===== config.mk =====
export PLATFORM = ihp-sg13g2
export DESIGN_NAME = clock_display_flat
export DESIGN_NICKNAME = d
export VERILOG_FILES = /design/src/rtl/clock_display_if.sv /design/src/rtl/clock_display.sv /design/src/flat_wrapper.sv
export SDC_FILE = /design/constraint.sdc
export NUM_CORES = 1
export LEC_CHECK = 0
export ABC_AREA = 1
export BUFFER_PORTS_ARGS = -buffer_cell sg13g2_buf_2
export CORE_MARGIN = 25
export CORE_UTILIZATION = 28
export DETAILED_ROUTE_END_ITERATION = 7
export PLACE_DENSITY = 0.53
export SLEW_MARGIN = 25
export SYNTH_ARGS = -nofsm -noshare
export SYNTH_HDL_FRONTEND = slang
export SYNTH_SLANG_ARGS = --single-unit

===== constraint.sdc =====
create_clock -name clk -period 2.1 [get_ports clk]
set_clock_uncertainty 0.15 [all_clocks]
set_input_delay 0.42 -clock clk [delete_from_list [all_inputs] [get_ports clk]]
set_output_delay 0.42 -clock clk [all_outputs]
set_load 0.01 [all_outputs]

===== src/rtl/clock_display_if.sv =====
// Bundle between the time-of-day counter/set controls and the four seven-segment digits.
interface clock_display_if;
    logic [4:0] hour;
    logic [5:0] min;
    logic [5:0] sec;
    logic       set;
    logic [1:0] sethms;
    logic       pageSel;
    logic [6:0] hex3;
    logic [6:0] hex2;
    logic [6:0] hex1;
    logic [6:0] hex0;

    modport master (output hour, min, sec, set, sethms, pageSel,
                    input  hex3, hex2, hex1, hex0);
    modport slave  (input  hour, min, sec, set, sethms, pageSel,
                    output hex3, hex2, hex1, hex0);
endinterface


===== src/rtl/clock_display.sv =====
// Four-digit HH:MM / MM:SS display: synchronises counter values, converts them to BCD with a
// free-running double-dabble loop and drives active-low segments with set-mode blinking.
module clock_display #(
    parameter int BLINK_HALF = 12500000
) (
    input  logic           clk,
    input  logic           resetN,
    clock_display_if.slave disp
);
    localparam int         CW        = (BLINK_HALF > 1) ? $clog2(BLINK_HALF) : 1;
    localparam logic [6:0] SEG_BLANK = 7'h7F;
    localparam logic [6:0] SEG_DASH  = 7'b0111111;

    typedef struct packed {
        logic [4:0] hour;
        logic [5:0] min;
        logic [5:0] sec;
        logic       set;
        logic [1:0] sethms;
        logic       page_sel;
    } word_t;

    typedef enum logic [1:0] {IDLE, CONV, LOAD} state_t;

    word_t          in_word;
    word_t          sync1_reg, sync2_reg, prev_reg;
    word_t          snap_reg, snap_next;
    state_t         state_reg, state_next;
    logic [2:0]     conv_cnt_reg, conv_cnt_next;
    logic [5:0]     bin_l_reg, bin_l_next, bin_r_reg, bin_r_next;
    logic [7:0]     bcd_l_reg, bcd_l_next, bcd_r_reg, bcd_r_next;
    logic [13:0]    shift_l, shift_r;
    logic [CW-1:0]  blink_cnt_reg, blink_cnt_next;
    logic           hidden_reg, hidden_next;
    logic [3:0][6:0] hex_reg, hex_next;
    logic           stable, set_rise;
    logic           left_bad, right_bad, left_blank, right_blank;

    function automatic logic [7:0] dabble_adj(input logic [7:0] b);
        logic [7:0] r;
        r = b;
        if (r[3:0] >= 4'd5) r[3:0] = r[3:0] + 4'd3;
        if (r[7:4] >= 4'd5) r[7:4] = r[7:4] + 4'd3;
        return r;
    endfunction

    function automatic logic [6:0] seg7(input logic [3:0] d);
        case (d)
            4'd0:    return 7'b1000000;
            4'd1:    return 7'b1111001;
            4'd2:    return 7'b0100100;
            4'd3:    return 7'b0110000;
            4'd4:    return 7'b0011001;
            4'd5:    return 7'b0010010;
            4'd6:    return 7'b0000010;
            4'd7:    return 7'b1111000;
            4'd8:    return 7'b0000000;
            4'd9:    return 7'b0010000;
            default: return SEG_BLANK;
        endcase
    endfunction

    function automatic logic [5:0] left_bin(input word_t w);
        return w.page_sel ? w.min : {1'b0, w.hour};
    endfunction

    function automatic logic [5:0] right_bin(input word_t w);
        return w.page_sel ? w.sec : w.min;
    endfunction

    assign in_word  = '{hour: disp.hour, min: disp.min, sec: disp.sec, set: disp.set,
                        sethms: disp.sethms, page_sel: disp.pageSel};
    assign stable   = (sync2_reg == prev_reg);
    assign set_rise = sync2_reg.set & ~prev_reg.set;

    assign disp.hex3 = hex_reg[3];
    assign disp.hex2 = hex_reg[2];
    assign disp.hex1 = hex_reg[1];
    assign disp.hex0 = hex_reg[0];

    always_ff @(posedge clk or negedge resetN) begin
        if (!resetN) begin
            sync1_reg     <= '0;
            sync2_reg     <= '0;
            prev_reg      <= '0;
            snap_reg      <= '0;
            state_reg     <= IDLE;
            conv_cnt_reg  <= '0;
            bin_l_reg     <= '0;
            bin_r_reg     <= '0;
            bcd_l_reg     <= '0;
            bcd_r_reg     <= '0;
            blink_cnt_reg <= '0;
            hidden_reg    <= 1'b0;
            hex_reg       <= {4{SEG_BLANK}};
        end else begin
            sync1_reg     <= in_word;
            sync2_reg     <= sync1_reg;
            prev_reg      <= sync2_reg;
            snap_reg      <= snap_next;
            state_reg     <= state_next;
            conv_cnt_reg  <= conv_cnt_next;
            bin_l_reg     <= bin_l_next;
            bin_r_reg     <= bin_r_next;
            bcd_l_reg     <= bcd_l_next;
            bcd_r_reg     <= bcd_r_next;
            blink_cnt_reg <= blink_cnt_next;
            hidden_reg    <= hidden_next;
            hex_reg       <= hex_next;
        end
    end

    // A set rising edge restarts the blink so the edited field is visible first.
    always_comb begin
        blink_cnt_next = blink_cnt_reg + CW'(1);
        hidden_next    = hidden_reg;
        if (set_rise) begin
            blink_cnt_next = '0;
            hidden_next    = 1'b0;
        end else if (blink_cnt_reg == CW'(BLINK_HALF - 1)) begin
            blink_cnt_next = '0;
            hidden_next    = ~hidden_reg;
        end
    end

    always_comb begin
        left_bad    = snap_reg.page_sel ? (snap_reg.min > 6'd59) : (snap_reg.hour > 5'd23);
        right_bad   = snap_reg.page_sel ? (snap_reg.sec > 6'd59) : (snap_reg.min > 6'd59);
        left_blank  = snap_reg.set && hidden_reg &&
                      (snap_reg.sethms == (snap_reg.page_sel ? 2'b01 : 2'b00));
        right_blank = snap_reg.set && hidden_reg &&
                      (snap_reg.sethms == (snap_reg.page_sel ? 2'b10 : 2'b01));
    end

    always_comb begin
        state_next    = state_reg;
        conv_cnt_next = conv_cnt_reg;
        snap_next     = snap_reg;
        bin_l_next    = bin_l_reg;
        bin_r_next    = bin_r_reg;
        bcd_l_next    = bcd_l_reg;
        bcd_r_next    = bcd_r_reg;
        hex_next      = hex_reg;
        shift_l       = {dabble_adj(bcd_l_reg), bin_l_reg} << 1;
        shift_r       = {dabble_adj(bcd_r_reg), bin_r_reg} << 1;
        case (state_reg)
            IDLE: begin
                // Only an unchanged synced word is captured, so a counter mid-update never shows.
                if (stable) snap_next = sync2_reg;
                bin_l_next    = left_bin(snap_next);
                bin_r_next    = right_bin(snap_next);
                bcd_l_next    = '0;
                bcd_r_next    = '0;
                conv_cnt_next = '0;
                state_next    = CONV;
            end
            CONV: begin
                bcd_l_next    = shift_l[13:6];
                bin_l_next    = shift_l[5:0];
                bcd_r_next    = shift_r[13:6];
                bin_r_next    = shift_r[5:0];
                conv_cnt_next = conv_cnt_reg + 3'd1;
                if (conv_cnt_reg == 3'd5) state_next = LOAD;
            end
            LOAD: begin
                hex_next[3] = left_blank  ? SEG_BLANK : left_bad  ? SEG_DASH : seg7(bcd_l_reg[7:4]);
                hex_next[2] = left_blank  ? SEG_BLANK : left_bad  ? SEG_DASH : seg7(bcd_l_reg[3:0]);
                hex_next[1] = right_blank ? SEG_BLANK : right_bad ? SEG_DASH : seg7(bcd_r_reg[7:4]);
                hex_next[0] = right_blank ? SEG_BLANK : right_bad ? SEG_DASH : seg7(bcd_r_reg[3:0]);
                state_next  = IDLE;
            end
            default: state_next = IDLE;
        endcase
    end
endmodule


===== src/flat_wrapper.sv =====
// flat-port wrapper written by rule: the top's interface ports become plain ports
module clock_display_flat 
#(
    parameter int BLINK_HALF = 12500000
)
  (clk, resetN, disp_hour, disp_min, disp_sec, disp_set, disp_sethms, disp_pageSel, disp_hex3, disp_hex2, disp_hex1, disp_hex0);
  clock_display_if disp_i ();
  input  logic clk;
  input  logic resetN;
  input wire logic [$bits(disp_i.hour)-1:0] disp_hour;
  input wire logic [$bits(disp_i.min)-1:0] disp_min;
  input wire logic [$bits(disp_i.sec)-1:0] disp_sec;
  input wire logic [$bits(disp_i.set)-1:0] disp_set;
  input wire logic [$bits(disp_i.sethms)-1:0] disp_sethms;
  input wire logic [$bits(disp_i.pageSel)-1:0] disp_pageSel;
  output wire logic [$bits(disp_i.hex3)-1:0] disp_hex3;
  output wire logic [$bits(disp_i.hex2)-1:0] disp_hex2;
  output wire logic [$bits(disp_i.hex1)-1:0] disp_hex1;
  output wire logic [$bits(disp_i.hex0)-1:0] disp_hex0;
  assign disp_i.hour = disp_hour;
  assign disp_i.min = disp_min;
  assign disp_i.sec = disp_sec;
  assign disp_i.set = disp_set;
  assign disp_i.sethms = disp_sethms;
  assign disp_i.pageSel = disp_pageSel;
  assign disp_hex3 = disp_i.hex3;
  assign disp_hex2 = disp_i.hex2;
  assign disp_hex1 = disp_i.hex1;
  assign disp_hex0 = disp_i.hex0;
  clock_display #(.BLINK_HALF(BLINK_HALF)) u_core (.clk(clk), .resetN(resetN), .disp(disp_i));
endmodule

* Yosys cells after proc, flatten, opt, wreduce, memory -nomap -nowiden *
Memory sizes are Yosys's and may differ from the RTL's.
Cells that the tools add are included.

storage, ports and cells
  RAM bits = 0
  input bits = 23
  register bits after elaboration = 170
  word-level logic and storage cells = 103
  memories kept = 4
  memory bits (read-only) = 448
  latch bits = 0

cells by class
  multipliers = 0
  shift operators = 0
  equal/unequal tests = 9
  mux-type cells = 31
  $add $sub $neg = 6
  reductions and logical operators = 7
  bitwise operators = 3
  divide/modulo/power cells = 0
  $lt $le $gt $ge = 7

memory list
  name             depth  width  rd ports  clocked after memory_dff  write ports  RTL line             RTL
  (no name shown)  16     7      1         0                         0            clock_display.sv:48  case (d)
  (no name shown)  16     7      1         0                         0            clock_display.sv:48
  (no name shown)  16     7      1         0                         0            clock_display.sv:48
  (no name shown)  16     7      1         0                         0            clock_display.sv:48

operators with widths
  kind                                                                                  count
  7-bit two-way mux                                                                     8
  24-bit two-way mux                                                                    2
  21-bit two-way mux                                                                    2
  8-bit one-hot mux with 2 select lines                                                 2
  24-bit by 1-bit adder with 24-bit output (second input constant)                      1
  24-bit == test (second input constant)                                                1
  6-bit one-hot mux with 2 select lines                                                 2
  21-bit == test                                                                        1
  4-bit by 3-bit greater-or-equal comparator with 1-bit output (second input constant)  4
  6-bit > comparator (second input constant)                                            2
  6-bit two-way mux                                                                     2
  4-bit by 2-bit adder with 4-bit output (second input constant)                        2
  4-bit two-way mux                                                                     2
  3-bit by 2-bit adder with 3-bit output (second input constant)                        2
  3-bit two-way mux                                                                     2
  3-bit one-hot mux with 2 select lines                                                 1
  5-bit > comparator (second input constant)                                            1
  1-bit two-way mux                                                                     5
  2-bit == test                                                                         2
  2-bit two-way mux                                                                     2
  2-bit by 1-bit inequality test with 1-bit output (second input constant)              2
  2-bit one-hot mux with 2 select lines                                                 1
  2-bit nonzero test                                                                    2
  3-bit by 1-bit adder with 3-bit output (second input constant)                        1
  8 further kinds                                                                       11

* Logic depth before layout (Yosys ltp) *
Gate-level depths: netlist of the first run.

  depth after elaboration = 5
  mapped depth = 14
  depth with buffers taken out = 13

* Least setup slack after synthesis of the first run *
No wires, ideal clock.

  path type = reg-to-reg
  start = reg u_core.blink_cnt_reg[0]
  end = reg u_core.blink_cnt_reg[23]
  required time = 1.831 ns
  data arrival time = 1.464 ns
  buffers on the path = 0
  clock period less this slack = 1.733 ns
  setup slack = 0.367 ns
  stages on the path, launching flop included = 12
  cells stage by stage = dfrbpq_1 nand2_2 nor3_2 nand3_1 nor3_2 nand3_1 nor3_2 nand3_1 nor3_2 nand3_1 nand2_1 nor2b_2

on the way
  longest elaborated chain between the ends = 3

RTL lines
  what                                                                               RTL line                                    RTL
  start, declared                                                                    clock_display.sv:33                         logic [CW-1:0] blink_cnt_reg, blink_cnt_next;
  start signal, assigned                                                             clock_display.sv:107                        blink_cnt_reg <= blink_cnt_next;
  24-bit by 1-bit adder with 24-bit output / 24-bit == test (equally long branches)  clock_display.sv:115, clock_display.sv:120
  24-bit two-way mux (*)                                                             clock_display.sv:120                        end else if (blink_cnt_reg == CW'(BLINK_HALF - 1)) begin
  24-bit two-way mux (*)                                                             clock_display.sv:117                        if (set_rise) begin
  named net u_core.blink_cnt_next[23]                                                clock_display.sv:33

The timed path passes the listed nets; every way through them passes the cells marked *.
A chain may end at the register's enable or synchronous reset.

* Final worst setup path of the first run *
Ends and elaborated chain as after synthesis.

==> run metrics, run 1 <==
Detail Route Antenna Nets 0; Design Power 7850 µW; Post-CTS Resized 0; grt ovf 0; top cell type's share of synthesized area 0.632; max-fanout violation count 1; I/O pins 51; post-DR vias/cell 5.74; initial cell density of the core 0.283; DR iter-0 viols roughly 220; Final Max Tran Viols 0; final net count ~950; Yosys cell types 26; ys flop type dfrbpq_1; via count roughly 5400; max reg flops 24; TritonCTS clock tree built; share of cells above drive strength 1 0.119; critical path class flop to flop; Synth top cells by count 170 x dfrbpq_1, 119 x nand2_1, 111 x inv_1; antenna violations before repair 0; largest net degree at the start of global routing 17; worst setup margin 0.187 ns; first-pass GRT wire length 35500 µm; Post-Synthesis Cell Area 0.0132 mm²; worst hold path class flop to flop; cell mode on critical path nor3_2; n_diodes 0; DP Wirelength 16400 µm; Post-Layout Cell Count 933; CP max FO 5; GRT Util Overall 0.0415; n_taps 0; critical-path cell list nand2_2 -> nor3_2 -> nand3_1 -> nor3_2 -> nand3_1 -> nor3_2 -> nand3_1 -> nor3_2 -> buf_2 -> nand4_1 -> nand2_1 -> nor2b_2; Power Density 496 mW/mm²; Final TNS setup 0 ns; maximum resistive drop on vdd 5.05 mV; Max clock buf depth 3; post-synthesis sequential area ratio 0.632; fin crit period 1.91 ns; Die ar. around 0.071 mm²; fin crit share 0.911; Site Rows 57; post-synth top area cell dfrbpq_1; critical path launch point u_core.blink_cnt_reg[0]; failing checks fanout limit; pre-CTS WS 0.217 ns; CTS root buffer buf_8; CP max stage delay 0.19 ns; Worst-path clk slew 0.03 ns; Worst slew margin 0.842; cts bufs inserted 49; Layout fillers 2957; Worst R2R Start u_core.blink_cnt_reg[0]; Wirelength per Cell 23.6 µm; Die Y between 200 and 300 µm; Fin. Hold Viols 0; worst-margin pin slew between 0.3 and 0.4 ns; Startpoint Class flop; DRT Wirelength approximately 22000 µm; IO Port Bufs 50; DIE WIDTH ~270 µm; final setup fails 0; largest cells by area after synthesis dfrbpq_1 63%, o21ai_1 7.2%, nand2_1 6.6%, inv_1 4.6%, nor2_1 3.1%; gpl congestion 0.490; Min-Delay Startpoint u_core.sync1_reg[17]; FF+latch count, synth 170; top-count cell post-synth dfrbpq_1; Net Count, Synth ~790; CP Capture Type flop; Critical Path RT between 2 and 2.5 ns; clk sinks 170; detailed-router iteration count before antenna repair 4; latest clock arrival within the worst-skew pair 0.37 ns; Synth Instances ~770; unrepaired setup endpoints after global routing no; core area 0.0466 mm²; run status complete, but fails checks; maxcap violations 0; Area Growth Syn to Fin 19.9%; Mean Syn Cell Area 17.2 µm²; Pleak 2.03 µW; Fmax around 520 MHz; CTS H-tree depth 5; critical path arrival 2.02 ns; Yosys warning count 1; DRC violations left 0; Slowest-stage cell, CP dfrbpq_1; vias in the first global route 5669; Cells after DPL 850; fin util 0.339
## placed cells by master (no fill, tap or decap), types with 4 or more instances in the layout
cell	n
a22oi_1	17
a21o_1	6
o21ai_1	104
buf_16	16
buf_2	53
nor4_1	6
nor3_2	4
nor3_1	33
nor2_1	57
and2_1	5
dfrbpq_1	170
a21oi_1	38
inv_1	121
buf_8	33
dlygate4sd3_1	21
nand3_1	25
xnor2_1	12
nand2_1	119
nand4_1	7
buf_1	62
nand2b_1	7
## worst max-delay path, delay by kind of cell, from the launching register on
kind / cells / cell delay, ns
buffers and inverters: 1 / 0.11
DFF: 1 / 0.19
and+or+nand+nor: 11 / 1.34
## metrics by stage
stage / hold WS (ns) / cell area [µm²]
after floorplan: 0.0336 / 13200
after global placement: 0.0342 / 13900
after detailed placement: 0.0342 / 13900
after CTS: 0.0385 / 15800
after global routing: 0.0424 / 15800
final: 0.0405 / 15800
## repair_timing
| item | in CTS | in global routing |
|---|---|---|
| hold buffers | 21 | 0 |
| endpoints found under the setup margin | 0 | 1 |
| setup buffers | 0 | 3 |
| hold endpoints to repair | 21 | 0 |
## cell type report
| type | instances | area [µm²] | area share |
|---|---|---|---|
| Inverter | 112 | 611 | 0.0387 |
| Clock buffer | 49 | 1500 | 0.0951 |
| Timing Repair Buffer | 136 | 1270 | 0.0806 |
| Sequential cell | 170 | 8330 | 0.527 |
| Multi-Input combinational cell | 456 | 4040 | 0.255 |
| Clock inverter | 10 | 54.4 | 0.00344 |
## cells by family after synthesis
logic type	count (synthesis)	share of synthesized area
simple gates	276	0.172
mux	1	0.00138
compound gates	165	0.118
buf+inv	140	0.0618
flops	170	0.632
xor+xnor	14	0.0154
## power breakdown
part | switching (µW) | total (µW) | internal (µW)
sequential | 23.6 | 4380 | 4350
combinational | 77.8 | 141 | 63.0
clock | 1050 | 3330 | 2270
total | 1150 | 7850 | 6690
## worst paths after layout
| kind | to | slack (ns) | depth (start not counted) |
|---|---|---|---|
| max in group asynchronous | u_core.hidden_reg | 1.09 | 3 |
| worst max-delay path | u_core.blink_cnt_reg[23] | 0.19 | 12 |
| worst min register to register | u_core.sync2_reg[17] | 0.04 | 0 |
| worst max register to register | u_core.blink_cnt_reg[23] | 0.19 | 12 |
| min in group asynchronous | u_core.sync2_reg[10] | 0.32 | 2 |
| worst min-delay path | u_core.sync2_reg[17] | 0.04 | 0 |
## layer usage
metal   vias to the layer above  wire length [µm]  global-route usage
Metal2                     2342             11200              0.0938
Metal4                        0               127                   0
Metal3                       29             10700              0.0740
Metal5                        -                 0                   0
Metal1                     2981                 -                   -
No activity file was read; power rests on OpenSTA's default activity.
==> run 2: changes to the inputs <==
- CTS_BUF_LIST: not set -> sg13g2_buf_8
==> run metrics, run 2 (synthesis gave the netlist of run 1 again) <==
run status complete, but fails checks; failing checks fanout limit; Pleak 2.04 µW (+0.89%); n_taps 0 (unchanged); max reg flops 24 (unchanged); register area 0.00833 mm² (unchanged); initial cell density of the core 0.283 (unchanged); final net count 930 (-1.9%); final hold slack 0.0392 ns (-0.00129 ns); DIE WIDTH 267 µm (unchanged); Max clock buf depth 3 (unchanged); Reg2Reg Depth 12 (unchanged); largest net degree at the start of global routing 17 (unchanged); TritonCTS clock tree built; critical-path cell list nand2_2 -> nor3_2 -> nand3_1 -> nor3_2 -> nand3_1 -> nor3_2 -> nand3_1 -> nor3_2 -> buf_2 -> nand4_1 -> nand2_1 -> nor2b_2; Layout fillers 3024 (+2.3%); Worst slew margin 0.845 (+0.00318); maximum resistive drop on vdd 5.29 mV (+4.7%); Die ar. 0.0713 mm² (unchanged); latest clock arrival within the worst-skew pair 0.30 ns (-0.07 ns); via count 5301 (-0.95%); Slowest-stage cell, CP dfrbpq_1; max-fanout violation count 1 (unchanged); reg2reg setup slack 0.18 ns (about the same); commonest non-fill, non-tap cell in the layout dfrbpq_1; fin crit period 1.92 ns (+0.00659 ns); worst hold path class flop to flop; gpl congestion 0.490 (unchanged); Area Growth Syn to Fin 15.1%; CP max FO 5 (unchanged); Critical Path RT 2.13 ns (-0.08 ns); multi-input logic area 0.00404 mm² (unchanged); Crit path buffers/inverters 1 (unchanged); antenna violations before repair 0 (unchanged); Fin. Hold Viols 0 (unchanged); DR iter-0 viols 181 (-16%); Fmax 521 MHz (-0.34%); share of cells above drive strength 1 0.121 (+0.00234); CP max stage delay 0.19 ns (about the same); final setup fails 0 (unchanged); worst-margin pin slew 0.389 ns (-0.00798 ns); cts bufs inserted 49 (unchanged); vias in the first global route 5597 (-1.3%); CTS root buffer buf_8; post-DR vias/cell 5.79 (+1.0%); DP Wirelength 16400 µm (unchanged); worst hold path depth 0 (unchanged); clk sinks 170 (unchanged); Worst-path clk slew 0.03 ns (about the same); I/O pins 51 (unchanged); Startpoint Class flop; Site Rows 57 (unchanged); Final Max Tran Viols 0 (unchanged); Die Y 267 µm (unchanged); core area 0.0466 mm² (unchanged); Wirelength per Cell 23.9 µm (+1.1%); DRC violations left 0 (unchanged); critical path class flop to flop; first-pass GRT wire length 35100 µm (-1.3%); WHS Endpoint u_core.sync2_reg[17]; cell mode on critical path nor3_2; maxcap violations 0 (unchanged); detailed-router iteration count before antenna repair 4 (unchanged); unrepaired setup endpoints after global routing no; Min-Delay Startpoint u_core.sync1_reg[17]; IO Port Bufs 50 (unchanged); Post-CTS Resized 0 (unchanged); worst reg2reg endpoint u_core.blink_cnt_reg[23]; CTS H-tree depth 5 (unchanged); Detail Route Antenna Nets 0 (unchanged); DRT Wirelength 21900 µm (-0.88%); critical path arrival 1.95 ns (-0.07 ns); Power Density 473 mW/mm² (-4.7%); commonest cells after routing, fill and taps aside 170 x dfrbpq_1, 121 x inv_1, 119 x nand2_1, 104 x o21ai_1, 62 x buf_1; n_diodes 0 (unchanged); fin crit share 0.914 (+0.00314); Worst R2R Start u_core.blink_cnt_reg[0]; crit-path leading delay family simple AND/OR/NAND/NOR gates; CP Capture Type flop; grt ovf 0 (unchanged); GRT Util Overall 0.0410 (-0.000528); Final TNS setup 0 ns (unchanged)
run 2: cell count changes in the layout (fill, tap and decap cells not counted), sizes merged:
cell / change
dlygate4sd3: -18
run 2: area by class of cell:
type                            instances  area share
Inverter                              112      0.0403
Clock buffer                           49      0.0762
Multi-Input combinational cell        456       0.266
Clock inverter                         10     0.00359
Timing Repair Buffer                  118      0.0646
Sequential cell                       170       0.549
run 2: timing repair:
action | CTS | global route
endpoints found under the setup margin | 0 | 1
hold buffers | 0 | 3
endpoints found under the hold margin | 0 | 3
setup buffers | 0 | 3
run 2: where the power goes:
| part | internal, µW | total, µW | switching (µW) |
|---|---|---|---|
| clock | 1720 | 2670 | 952 |
| sequential | 4350 | 4380 | 23.2 |
| combinational | 45.2 | 121 | 75.4 |
run 2: worst register-to-register path, delay by kind of cell, from the launching register on:
family	cells	stage delay, ns
AND/OR/NAND/NOR	11	1.34
flip-flops	1	0.19
buffers and inverters	1	0.11
run 2: worst max path at each step:
stage	startpoint	to	slack, ns	cells after the start
floorplan	u_core.blink_cnt_reg[0]	u_core.blink_cnt_reg[23]	0.37	11
detailed placement	u_core.blink_cnt_reg[0]	u_core.blink_cnt_reg[23]	0.22	11
global placement	u_core.blink_cnt_reg[0]	u_core.blink_cnt_reg[23]	0.25	11
CTS	u_core.blink_cnt_reg[0]	u_core.blink_cnt_reg[23]	0.20	11
finish	u_core.blink_cnt_reg[0]	u_core.blink_cnt_reg[23]	0.18	12
global route	u_core.sync2_reg[15]	u_core.bin_l_reg[2]	0.01	14
run 2: per-layer routing:
metal | GRT usage | routed length (µm)
Metal2 | 0.0910 | 11000
Metal3 | 0.0744 | 10700
Metal4 | 0 | 67
Metal5 | 0 | 11
run 2: stage by stage:
step / power (µW) / worst slack, ns / utilization / cell area [µm²] / cells
CTS: 7220 / 0.195 / 0.324 / 15100 / 909
finish: 7170 / 0.180 / 0.325 / 15200 / 915
detailed placement: 4530 / 0.217 / 0.298 / 13900 / 850
global route: 7380 / 0.0110 / 0.325 / 15200 / 915
floorplan: 4450 / 0.367 / - / 13200 / 766
global placement: 4530 / 0.253 / 0.298 / 13900 / 850
==> run 3: changes to the inputs <==
- PLACE_DENSITY: 0.53 -> not set
- PLACE_DENSITY_LB_ADDON: not set -> 0.3
- REMOVE_ABC_BUFFERS: not set -> 1
==> run metrics, run 3 (synthesis gave the netlist of run 1 again) <==
Startpoint Class flop; initial cell density of the core 0.283 (unchanged); unrepaired setup endpoints after global routing no; DR iter-0 viols 207 (+14%); Pleak 2.04 µW (-0.29%); post-DR vias/cell 5.78 (-0.23%); n_diodes 0 (unchanged); detailed-router iteration count before antenna repair 4 (unchanged); commonest cells after routing, fill and taps aside 170 x dfrbpq_1, 121 x inv_1, 119 x nand2_1, 104 x o21ai_1, 61 x buf_1; CP max FO 8 (+3); pre-CTS WS 0.195 ns (-0.0216 ns); via count 5289 (-0.23%); fin util 0.325 (unchanged); worst setup margin 0.222 ns (+0.0423 ns); latest clock arrival within the worst-skew pair 0.30 ns (about the same); TritonCTS clock tree built; Design Power 7180 µW (about the same); Worst-path clk slew 0.03 ns (about the same); Fin. Hold Viols 0 (unchanged); Final Max Tran Viols 0 (unchanged); maximum resistive drop on vdd 4.37 mV (-17%); GRT Metal2 Usage 0.0941 (+0.00310); clk sinks 170 (unchanged); DP Wirelength 16000 µm (-2.6%); final setup fails 0 (unchanged); share of cells above drive strength 1 0.126 (+0.00437); I/O pins 51 (unchanged); gpl congestion 0.479 (-2.2%); Critical Path RT 2.13 ns (about the same); Detail Route Antenna Nets 0 (unchanged); cts bufs inserted 49 (unchanged); CTS root buffer buf_8; worst-margin pin slew 0.412 ns (+0.0233 ns); failing checks fanout limit; worst hold path class flop to flop; DIE WIDTH 267 µm (unchanged); CP Capture Type flop; Cells after DPL 854 (+0.47%); Layout fillers 3068 (+1.5%); GRT Util Overall 0.0407 (-0.000304); largest net degree at the start of global routing 17 (unchanged); commonest non-fill, non-tap cell in the layout dfrbpq_1; Final TNS setup 0 ns (unchanged); core area 0.0466 mm² (unchanged); Die ar. 0.0713 mm² (unchanged); Power Density 473 mW/mm² (about the same); max reg flops 24 (unchanged); CTS H-tree depth 5 (unchanged); Die Y 267 µm (unchanged); Post-Layout Cell Count 915 (unchanged); Wirelength per Cell 23.4 µm (-2.2%); Fmax 533 MHz (+2.3%); critical path arrival 1.91 ns (-0.04 ns); fin crit period 1.88 ns (-0.0423 ns); n_taps 0 (unchanged); Metal3 Use GR 0.0708 (-0.00353); run status complete, but fails checks; IO Port Bufs 50 (unchanged); critical path class flop to flop; Area Growth Syn to Fin 15.1% (unchanged); max-fanout violation count 1 (unchanged); vias in the first global route 5610 (+0.23%); Post-CTS Resized 0 (unchanged); register area 0.00833 mm² (unchanged); antenna violations before repair 0 (unchanged); Metal4 GRT Util 0 (unchanged); Site Rows 57 (unchanged); Max clock buf depth 3 (unchanged); Worst slew margin 0.835 (-0.00928); first-pass GRT wire length 34800 µm (-0.72%); final net count 930 (unchanged); grt ovf 0 (unchanged); multi-input logic area 0.00404 mm² (unchanged); DRC violations left 0 (unchanged); maxcap violations 0 (unchanged); DRT Wirelength 21400 µm (-2.2%); Top Usage Layer GRT Metal2; fin crit share 0.894 (-0.0201)
==> run 3: timing repair <==
action,CTS,global route
setup buffers,0,2
endpoints found under the setup margin,0,4
hold buffers,0,0
==> run 3: critical path: stages, from the launching register on <==
cell and delay (ns):
dfrbpq_1 0.19, inv_1 0.06, nand2_1 0.05, o21ai_1 0.06, nor3_1 0.12, nand4_1 0.12
nor4_1 0.13, nand2_1 0.19, buf_1 0.18, buf_1 0.14, nand2b_1 0.06, o21ai_1 0.11
a21oi_1 0.09, nand2_1 0.08, nand2_1 0.04
==> run 3: path summary, 6_finish.rpt <==
check	from	end	slack (ns)	cells after the start
hold / removal	u_core.sync1_reg[10]	u_core.sync2_reg[10]	0.04	0
hold reg to reg	u_core.sync1_reg[10]	u_core.sync2_reg[10]	0.04	0
min in group asynchronous	resetN	u_core.sync1_reg[3]	0.22	1
setup / recovery	u_core.sync2_reg[15]	u_core.bin_r_reg[1]	0.22	14
max in group asynchronous	resetN	u_core.snap_reg[20]	0.99	4
setup reg to reg	u_core.sync2_reg[15]	u_core.bin_r_reg[1]	0.22	14
==> run 3: per-layer routing <==
metal   vias up  wire [µm]
Metal4        0        133
Metal3       36      10100
Metal1     2937          -
Metal2     2316      11100
Metal5        -          0
==> run 3: area by class of cell <==
class	count	area share
sequential	170	0.549
multi-input combinational	456	0.266
clock buffer	49	0.0762
timing repair buffer	118	0.0646
clock inverter	10	0.00359
inverter	112	0.0403
==> run 3: per-stage QoR <==
| stage | instance area [µm²] | hold WS, ns |
|---|---|---|
| floorplan | 13000 | 0.0336 |
| global placement | 13900 | 0.0338 |
| detailed placement | 13900 | 0.0342 |
| CTS | 15100 | 0.0121 |
| global route | 15200 | 0.000310 |
| finish | 15200 | 0.0381 |
==> run 3: where the power goes <==
group | internal, µW | switching [µW]
combinational | 44.2 | 74.4
sequential | 4350 | 23.1
clock | 1720 | 958
total | 6120 | 1060
